File: config.mk
export PLATFORM = asap7
export DESIGN_NAME = dr_memreq_arb
export DESIGN_NICKNAME = d
export VERILOG_FILES = /design/src/rtl/scmem_pkg.sv /design/src/rtl/dr_pf_dropq.sv /design/src/rtl/dr_memreq_arb.sv
export SDC_FILE = /design/constraint.sdc
export NUM_CORES = 1
export LEC_CHECK = 0
export BUFFER_PORTS_ARGS = -buffer_cell BUFx2_ASAP7_75t_R
export CAP_MARGIN = 10
export CORE_MARGIN = 1.5
export CORE_UTILIZATION = 45
export CORNER = TC
export CTS_BUF_LIST = BUFx4_ASAP7_75t_R BUFx8_ASAP7_75t_R
export DETAILED_ROUTE_END_ITERATION = 6
export GPL_ROUTABILITY_DRIVEN = 0
export PLACE_DENSITY = 0.68
export SLEW_MARGIN = 25
export SYNTH_ARGS = -nofsm -noshare
export SYNTH_HDL_FRONTEND = slang
export SYNTH_SLANG_ARGS = --single-unit
File: constraint.sdc
# times in ps, capacitances in fF
create_clock -name clk -period 690 [get_ports clk]
set_clock_uncertainty 5 [all_clocks]
set_input_delay 138 -clock clk [delete_from_list [all_inputs] [get_ports clk]]
set_output_delay 138 -clock clk [all_outputs]
set_load 0.5 [all_outputs]
File: src/rtl/scmem_pkg.sv
// Shared scmem types: request payload fields, reserved prefetch drid/cmd, memory request struct.
package scmem_pkg;

  typedef logic [5:0]  DR_reqid_type;
  typedef logic [3:0]  SC_cmd_type;
  typedef logic [31:0] SC_paddr_type;
  typedef logic [4:0]  SC_nodeid_type;

  // drid 0 is never issued by a demand source; it tags prefetches on the memory side.
  localparam DR_reqid_type DR_PF_DRID = 6'd0;
  localparam SC_cmd_type   DR_PF_CMD  = 4'h6;

  typedef struct packed {
    DR_reqid_type  drid;
    SC_cmd_type    cmd;
    SC_paddr_type  paddr;
    SC_nodeid_type nid;
    logic          pf;
  } DR_memreq_type;

  typedef struct packed {
    SC_nodeid_type nid;
    SC_paddr_type  paddr;
  } DR_pfreq_type;

  typedef enum logic {StEmpty, StFull} dr_ostage_e;

endpackage

File: src/rtl/dr_pf_dropq.sv
// Prefetch queue that never back-pressures: a push into a full queue evicts the oldest entry.
module dr_pf_dropq
  import scmem_pkg::*;
#(
  parameter int unsigned PF_DEPTH = 4
) (
  input  logic                      clk,
  input  logic                      reset,
  input  logic                      push,
  input  DR_pfreq_type              push_data,
  input  logic                      pop,
  output DR_pfreq_type              head,
  output logic [$clog2(PF_DEPTH):0] count,
  output logic                      dropped
);

  localparam int unsigned PtrW = $clog2(PF_DEPTH);

  DR_pfreq_type    mem_q [PF_DEPTH];
  logic [PtrW-1:0] head_q, tail_q;
  logic [PtrW:0]   count_q;
  logic            full, do_pop, overwrite;

  assign full      = (count_q == (PtrW + 1)'(PF_DEPTH));
  assign do_pop    = pop && (count_q != '0);
  // When full, tail aliases head, so the push lands on the oldest slot.
  assign overwrite = push && full && !do_pop;
  assign dropped   = overwrite;
  assign head      = mem_q[head_q];
  assign count     = count_q;

  always_ff @(posedge clk) begin
    if (push) mem_q[tail_q] <= push_data;
  end

  always_ff @(posedge clk or negedge reset) begin
    if (!reset) begin
      head_q  <= '0;
      tail_q  <= '0;
      count_q <= '0;
    end else begin
      if (push) tail_q <= tail_q + 1'b1;
      if (do_pop || overwrite) head_q <= head_q + 1'b1;
      if (push && !do_pop && !full) count_q <= count_q + 1'b1;
      else if (do_pop && !push) count_q <= count_q - 1'b1;
    end
  end

endmodule

File: src/rtl/dr_memreq_arb.sv
// Demand/prefetch arbiter feeding a single-register memory request stage.
// Optional DR_MEMREQ_PF_DROP_STATS_EN adds a saturating pf_drop_cnt output.
module dr_memreq_arb
  import scmem_pkg::*;
#(
  parameter int unsigned PF_DEPTH   = 4,
  parameter int unsigned STARVE_MAX = 8
) (
  input  logic          clk,
  input  logic          reset,
  input  logic          dmd_valid,
  output logic          dmd_retry,
  input  DR_reqid_type  dmd_drid,
  input  SC_cmd_type    dmd_cmd,
  input  SC_paddr_type  dmd_paddr,
  input  logic          pf_valid,
  output logic          pf_retry,
  input  SC_nodeid_type pf_nid,
  input  SC_paddr_type  pf_paddr,
  output logic          drtomem_req_valid,
  input  logic          drtomem_req_retry,
  output DR_reqid_type  drtomem_req_drid,
  output SC_cmd_type    drtomem_req_cmd,
  output SC_paddr_type  drtomem_req_paddr,
  output SC_nodeid_type drtomem_req_nid,
  output logic          drtomem_req_pf
`ifdef DR_MEMREQ_PF_DROP_STATS_EN
  ,
  output logic [15:0]   pf_drop_cnt
`endif
);

  dr_ostage_e                state_q, state_d;
  DR_memreq_type             out_q, out_d;
  logic [7:0]                starve_cnt_q, starve_cnt_d;
  logic                      can_load, fifo_nonempty, pf_win, dmd_win, load;
  DR_pfreq_type              pf_head;
  logic [$clog2(PF_DEPTH):0] pf_count;
  logic                      pf_dropped;

  dr_pf_dropq #(
    .PF_DEPTH(PF_DEPTH)
  ) u_pfq (
    .clk      (clk),
    .reset    (reset),
    .push     (pf_valid),
    .push_data('{nid: pf_nid, paddr: pf_paddr}),
    .pop      (pf_win),
    .head     (pf_head),
    .count    (pf_count),
    .dropped  (pf_dropped)
  );

  always_comb begin
    can_load      = (state_q == StEmpty) || !drtomem_req_retry;
    fifo_nonempty = (pf_count != '0);
    pf_win        = can_load && fifo_nonempty &&
                    (!dmd_valid || (starve_cnt_q == 8'(STARVE_MAX)));
    dmd_win       = can_load && dmd_valid && !pf_win;
    load          = pf_win || dmd_win;
  end

  always_comb begin
    out_d        = out_q;
    starve_cnt_d = starve_cnt_q;
    if (pf_win) begin
      out_d = '{drid: DR_PF_DRID, cmd: DR_PF_CMD, paddr: pf_head.paddr, nid: pf_head.nid,
                pf: 1'b1};
    end else if (dmd_win) begin
      out_d = '{drid: dmd_drid, cmd: dmd_cmd, paddr: dmd_paddr, nid: '0, pf: 1'b0};
    end
    if (!fifo_nonempty || pf_win) starve_cnt_d = '0;
    else if (dmd_win)             starve_cnt_d = starve_cnt_q + 8'd1;
  end

  always_comb begin
    state_d = state_q;
    if (load) state_d = StFull;
    else if ((state_q == StFull) && !drtomem_req_retry) state_d = StEmpty;
  end

  always_ff @(posedge clk or negedge reset) begin
    if (!reset) begin
      state_q      <= StEmpty;
      out_q        <= '0;
      starve_cnt_q <= '0;
    end else begin
      state_q      <= state_d;
      out_q        <= out_d;
      starve_cnt_q <= starve_cnt_d;
    end
  end

  always_comb begin
    drtomem_req_valid = (state_q == StFull);
    drtomem_req_drid  = out_q.drid;
    drtomem_req_cmd   = out_q.cmd;
    drtomem_req_paddr = out_q.paddr;
    drtomem_req_nid   = out_q.nid;
    drtomem_req_pf    = out_q.pf;
    // Reset gates retry directly since the output stage reads EMPTY while held in reset.
    dmd_retry         = !reset || !can_load || pf_win;
    pf_retry          = 1'b0;
  end

`ifdef DR_MEMREQ_PF_DROP_STATS_EN
  logic [15:0] pf_drop_cnt_q;

  always_ff @(posedge clk or negedge reset) begin
    if (!reset) begin
      pf_drop_cnt_q <= '0;
    end else if (pf_dropped && (pf_drop_cnt_q != 16'hFFFF)) begin
      pf_drop_cnt_q <= pf_drop_cnt_q + 16'd1;
    end
  end

  assign pf_drop_cnt = pf_drop_cnt_q;
`else
  logic unused_pf_dropped;
  assign unused_pf_dropped = pf_dropped;
`endif

endmodule
==> out/qor.txt, run 1 <==
Die width: 20.7 um
Routed wire per std cell: 2.15 um
Maximum clock path buffer count: 3
Max Cap Viol: 0
Multi-input gate area: 61.3 sq um
Slew margin rel.: 30.6%
ANT nets after route: 0
GRT M3 Usage: 14.8%
WS Path Type: flop to output port
Arrival time worst endpoint: 356 ps
Sequential standard cell area: 67.4 sq um
Vias in the first global route: 8804
Status: finished clean
CP Capture Point: dmd_retry
Hold_buf cts: 0
Detailed Route WL: 2940 um
Tot GR Track Use: 8.02%
Die height: 20.7 um
Sequential area share after synthesis: 47.8%
Synthesized area: 141 sq um
Worst Path Required: 547 ps
H-Tree Depth: 1
Setup TNS: 0 ps
Worst R2R Start: u_pfq.count[0]
DP Cell Count: 1326
Yosys cell types: 32
# diodes: 0
Starting DRT DRC Count: 284
# clock sinks: 212
Via/cell ratio: 7.18
Reg2reg end: drtomem_req_paddr[15]
Hold_sp: u_pfq.mem_q[3][18]
DR vias: 9840
Largest net degree at the start of global routing: 65
Final hold slack: 60.1 ps
Leakage: 0.117 uW
Final Hold Viols: 0
Avg Synthesized Cell Area: 0.132 sq um
Final core utilization: 51.4%
Fill cells: 1659
M2 Track Usage GR: 20.1%
I/O Buffers: 133
Skew-Pair Late Insertion Delay: 95 ps
Worst r2r path cells: 6
Post-CTS setup buffer count: 0
PostCTS Resize Cnt: 0
Setup violators final: 0
Max Clk Rate: 2000 MHz
Critical path fanouts, max: 11
Area share of the largest cell type after synthesis: 30.6%
Worst-margin pin slew: 222 ps
Mapped Cells: 1067
Critical path startpoint category: flop
Yosys top cell by area: DFFHQNx1
Max Slew Vio Count: 0
DRC violations left: 0
TritonRoute pass-1 iters: 4
CTS tree: done
Detailed placement HPWL: 1880 um
Die Area: 429 sq um
Reg-to-reg slack, setup: 301 ps
Worst Setup End Kind: output port
Dominant cells by area after synthesis: DFFHQNx1 31%, DFFASRHQNx1 17%, AO21x1 10%
Peak supply drop: 2.93 mV
RSZ-0062 raised after global routing: false
Syn. warnings: 1
Worst Setup SP: u_pfq.count[0]
Overall power: 1840 uW
CTS root buf: BUFx4
# IOs: 135
First-pass GRT wire length: 4570 um
GR Util M4: 2.25%
Pwr/cell area: 11500 mW/mm^2
Worst Hold Class: flop to flop
Synth Register Bits: 212
CTS buffer count: 25
Clk slew on worst S/H paths: 16 ps
Initial core utilization: 45.5%
GRT Max-Usage Layer: M2
Core Rows: 65
Area Growth Syn to Fin: 13.1%
Final #Nets: 1307
Fin crit share: 72.4%
Minimum clock period: 499 ps
Overflow after GRT: 0
Layout cell share with drive strength beyond 1: 26.4%
Post-route insts no fill: 1371
Core region area: 310 sq um
[cells in the mapped netlist]
master,instances
OA21x2,8
AOI21x1,1
BUFx2,77
INVx2,1
OA211x2,103
OR4x1,4
NOR2x1,117
AO31x2,1
AND3x1,15
AO21x1,165
BUFx6f,2
TIEHIx1,1
DFFASRHQNx1,64
TIELOx1,1
NAND3x1,1
AND2x2,3
OAI21x1,9
XOR2x2,2
NAND2x2,1
NAND2x1,72
AO32x1,6
OR2x2,5
OR3x1,73
INVx1,129
XNOR2x2,7
DFFHQNx1,148
AO22x1,1
AND4x1,40
AND5x2,1
AOI221x1,1
BUFx3,7
OR5x1,1
[per-layer routing]
metal | routed length [um] | up-vias
M3 | 1280 | 568
M7 | 0 | -
M2 | 1240 | 5322
M6 | 0 | 0
M1 | - | 3843
M4 | 301 | 105
M5 | 125 | 2
[power breakdown]
part / internal, uW / switching [uW] / total (uW)
Combinational: 403 / 366 / 769
Clock: 173 / 125 / 298
Sequential: 666 / 105 / 772
Total: 1240 / 596 / 1840
[through the flow]
step | area, sq um | setup slack (ps)
3_3_place_gp | 152 | 214
5_1_grt | 159 | 173
2_1_floorplan | 144 | 276
3_5_place_dp | 153 | 206
4_1_cts | 159 | 190
6_report | 159 | 191
[worst max-delay path: stages (launching register included)]
cell and delay, ps:
DFFASRHQNx1 85, NAND3x1 63, OA21x2 47, OAI21x1 18, AND3x1 21, INVx1 8
BUFx2 17
[sequential cells by signal, summed over array words and instances, names as in the netlist]
signal	count
drtomem_req_cmd	4
starve_cnt_q	8
u_pfq.mem_q	148
drtomem_req_paddr	32
u_pfq.count	3
drtomem_req_pf	1
u_pfq.tail_q	2
drtomem_req_drid	6
drtomem_req_nid	5
u_pfq.head_q	2
drtomem_req_valid	1
[cells by family after synthesis]
kind of cell / Yosys count / share of synthesized area (%)
AOI/OAI and AO/OA: 295 / 21.1
xor gates and xnor gates: 9 / 1.02
buffers and inverters: 216 / 8.67
DFF: 212 / 47.8
other: 2 / 0.0620
and+or+nand+nor: 333 / 21.4
[worst min-delay path by stage]
| stage | endpoint | slack [ps] | cells past startpoint |
|---|---|---|---|
| after global placement | u_pfq.mem_q[3][32] | 59 | 2 |
| after CTS | u_pfq.mem_q[1][34] | 59 | 2 |
| after detailed placement | u_pfq.mem_q[3][32] | 60 | 2 |
| after floorplan | u_pfq.mem_q[3][0] | 58 | 2 |
| final | u_pfq.mem_q[3][18] | 60 | 2 |
| after global routing | u_pfq.mem_q[1][34] | 55 | 2 |
[area by class of cell]
| cell class | count | area share [%] |
|---|---|---|
| Multi-Input combinational cell | 637 | 38.4 |
| Sequential cell | 212 | 42.3 |
| Timing Repair Buffer | 152 | 7.45 |
| Clock inverter | 3 | 0.110 |
| Clock buffer | 42 | 3.97 |
| Tie cell | 65 | 1.78 |
| Tap cell | 130 | 2.38 |
| Inverter | 130 | 3.58 |
[layout by cell type (no fill, tap or decap)]
| master | instances |
|---|---|
| AND2x2 | 3 |
| AND3x1 | 15 |
| AND4x1 | 40 |
| AND5x2 | 1 |
| AO21x1 | 165 |
| AO22x1 | 1 |
| AO31x2 | 1 |
| AO32x1 | 6 |
| AOI21x1 | 1 |
| AOI221x1 | 1 |
| BUFx12f | 1 |
| BUFx16f | 1 |
| BUFx2 | 133 |
| BUFx3 | 15 |
| BUFx4 | 14 |
| BUFx6f | 2 |
| BUFx8 | 28 |
| DFFASRHQNx1 | 64 |
| DFFHQNx1 | 148 |
| INVx1 | 130 |
| INVx2 | 2 |
| INVx3 | 1 |
| NAND2x1 | 72 |
| NAND2x2 | 1 |
| NAND3x1 | 1 |
| NOR2x1 | 117 |
| OA211x2 | 103 |
| OA21x2 | 8 |
| OAI21x1 | 9 |
| OR2x2 | 5 |
| OR3x1 | 73 |
| OR4x1 | 4 |
| OR5x1 | 1 |
| TIEHIx1 | 64 |
| TIELOx1 | 1 |
| XNOR2x2 | 7 |
| XOR2x2 | 2 |
Power figures use the tool's default switching activity.
==> inputs of run 2 (changes only) <==
- clock period: 690 -> 484 ps (I/O delays scaled with it)
==> run 2 against run 1 <==
Combinational power up 42%. Hold slack got worse by 41 ps. First-iteration DRC count down 4.2%. Via count is 0.13% lower. Total power up 42%. Design area is 0.23% lower. Cell count about the same. Critical path type unchanged. Sequential share of layout area grew 0.097 points. Register-to-register slack got worse by 200 ps. Largest power group unchanged. Clock-buffer cell count is the same. Clock power increased by 44%. Utilization shrank 0.12 points.
==> out/qor.txt, run 2 (synthesis gave the netlist of run 1 again) <==
GR Util M4: 2.45%
Hold_buf cts: 0
Via/cell ratio: 7.16
GRT Max-Usage Layer: M2
Sequential standard cell area: 67.4 sq um
CTS buffer count: 26
Initial core utilization: 45.5%
I/O Buffers: 133
Overflow after GRT: 0
Worst-margin pin slew: 208 ps
Reg2reg end: drtomem_req_paddr[0]
Die width: 20.7 um
Die Area: 429 sq um
Layout cell share with drive strength beyond 1: 26.4%
Tot GR Track Use: 8.18%
PostCTS Resize Cnt: 0
Arrival time worst endpoint: 355 ps
CTS tree: done
# IOs: 135
Worst R2R Start: u_pfq.count[0]
Max Clk Rate: 2190 MHz
Setup TNS: 0 ps
Fill cells: 1642
Slew margin rel.: 35.1%
Reg-to-reg slack, setup: 103 ps
ANT nets after route: 0
Pwr/cell area: 16400 mW/mm^2
Hold path cells: 2
Cells along the critical path: NAND3x1 -> OA21x2 -> OAI21x1 -> AND3x1 -> INVx1 -> BUFx2
TritonRoute pass-1 iters: 4
Worst r2r path cells: 5
Commonest non-fill, non-tap cell in the layout: AO21x1
H-Tree Depth: 1
Final Hold Viols: 0
Worst Path Required: 382 ps
Largest net degree at the start of global routing: 104
Leakage: 0.116 uW
Worst Setup End Kind: output port
Multi-input gate area: 61.3 sq um
Core Rows: 65
Worst Hold Class: input pin to flop
# diodes: 0
Max Cap Viol: 0
Fin crit share: 94.3%
Maximum clock path buffer count: 3
Hold_sp: pf_paddr[10]
Slowest stage cell on the critical path: DFFASRHQNx1
Status: finished clean
Core region area: 310 sq um
GRT M3 Usage: 15.0%
M2 Track Usage GR: 20.4%
DR vias: 9827
Vias in the first global route: 8778
CTS root buf: BUFx4
Peak supply drop: 6.43 mV
# clock sinks: 212
Slowest cell delay on critical path: 83 ps
Detailed placement HPWL: 1870 um
First-pass GRT wire length: 4630 um
Critical path fanouts, max: 11
Area Growth Syn to Fin: 12.8%
Critical path startpoint category: flop
Largest Register: u_pfq.mem_q
WS Path Type: flop to output port
Post-CTS setup buffer count: 0
Minimum clock period: 456 ps
Detailed Route WL: 2980 um
Die height: 20.7 um
Max Slew Vio Count: 0
Commonest cells after routing, fill and taps aside: 165 x AO21x1, 148 x DFFHQNx1, 133 x BUFx2, 131 x INVx1, 117 x NOR2x1
Clk slew on worst S/H paths: 16 ps
Starting DRT DRC Count: 272
DRC violations left: 0
Min-Delay Endpoint: u_pfq.mem_q[1][10]
Skew-Pair Late Insertion Delay: 97 ps
Routed wire per std cell: 2.17 um
Setup violators final: 0
Final core utilization: 51.3%
RSZ-0062 raised after global routing: false
Largest register FFs: 148
Final #Nets: 1306
[run 2: cell count changes in the layout (fill, tap and decap cells not counted)]
| cell | change |
|---|---|
| INVx2 | +2 |
| BUFx12f | -1 |
| BUFx16f | -1 |
| BUFx3 | -1 |
| BUFx6f | +1 |
| INVx1 | +1 |
[run 2: worst max-delay path: cells and delay by family (launching register included)]
| kind | cells | cell delay [ps] |
|---|---|---|
| AOI/OAI and AO/OA | 2 | 63 |
| buffers and inverters | 2 | 26 |
| DFF | 1 | 83 |
| and+or+nand+nor | 2 | 83 |
[run 2: through the flow]
stage | instance area, sq um | hold slack (ps) | worst slack [ps] | cells | power, uW
3_5_place_dp | 152 | 59.6 | 115 | 1324 | 2200
2_1_floorplan | 144 | 58.3 | 128 | 1130 | 2040
3_3_place_gp | 152 | 59.5 | 120 | 1324 | 2190
4_1_cts | 159 | 16.6 | 25.4 | 1372 | 2620
5_1_grt | 159 | 13.7 | 10.0 | 1372 | 2710
6_report | 159 | 19.5 | 27.5 | 1372 | 2610
[run 2: routing by layer]
layer | wire length, um | vias to the layer above
M2 | 1240 | 5298
M3 | 1310 | 575
M7 | 0 | -
M1 | - | 3843
M6 | 0 | 0
M4 | 316 | 109
M5 | 120 | 2
[run 2: worst max path at each step]
stage / startpoint / depth (start not counted) / end / slack [ps]
floorplan: starve_cnt_q[1] / 7 / dmd_retry / 128
global placement: u_pfq.count[0] / 5 / drtomem_req_paddr[4] / 120
detailed placement: u_pfq.count[0] / 5 / drtomem_req_paddr[2] / 115
CTS: u_pfq.count[0] / 6 / dmd_retry / 25
global route: u_pfq.count[0] / 6 / dmd_retry / 10
finish: u_pfq.count[0] / 6 / dmd_retry / 28
[run 2: where the power goes]
part,leakage (uW),internal [uW],switching (uW),total [uW]
clock network,0.00864,247,180,428
logic,0.0621,560,526,1090
registers,0.0451,950,151,1100
total,0.116,1760,857,2610
[run 2: cell type report]
cell class / count / area share (%)
tie cells: 65 / 1.79
flip-flops and latches: 212 / 42.4
clock buffers: 42 / 3.98
well taps: 130 / 2.38
repair buffers: 150 / 7.14
multi-input cells: 637 / 38.5
inverters: 130 / 3.58
clock inverters: 6 / 0.211
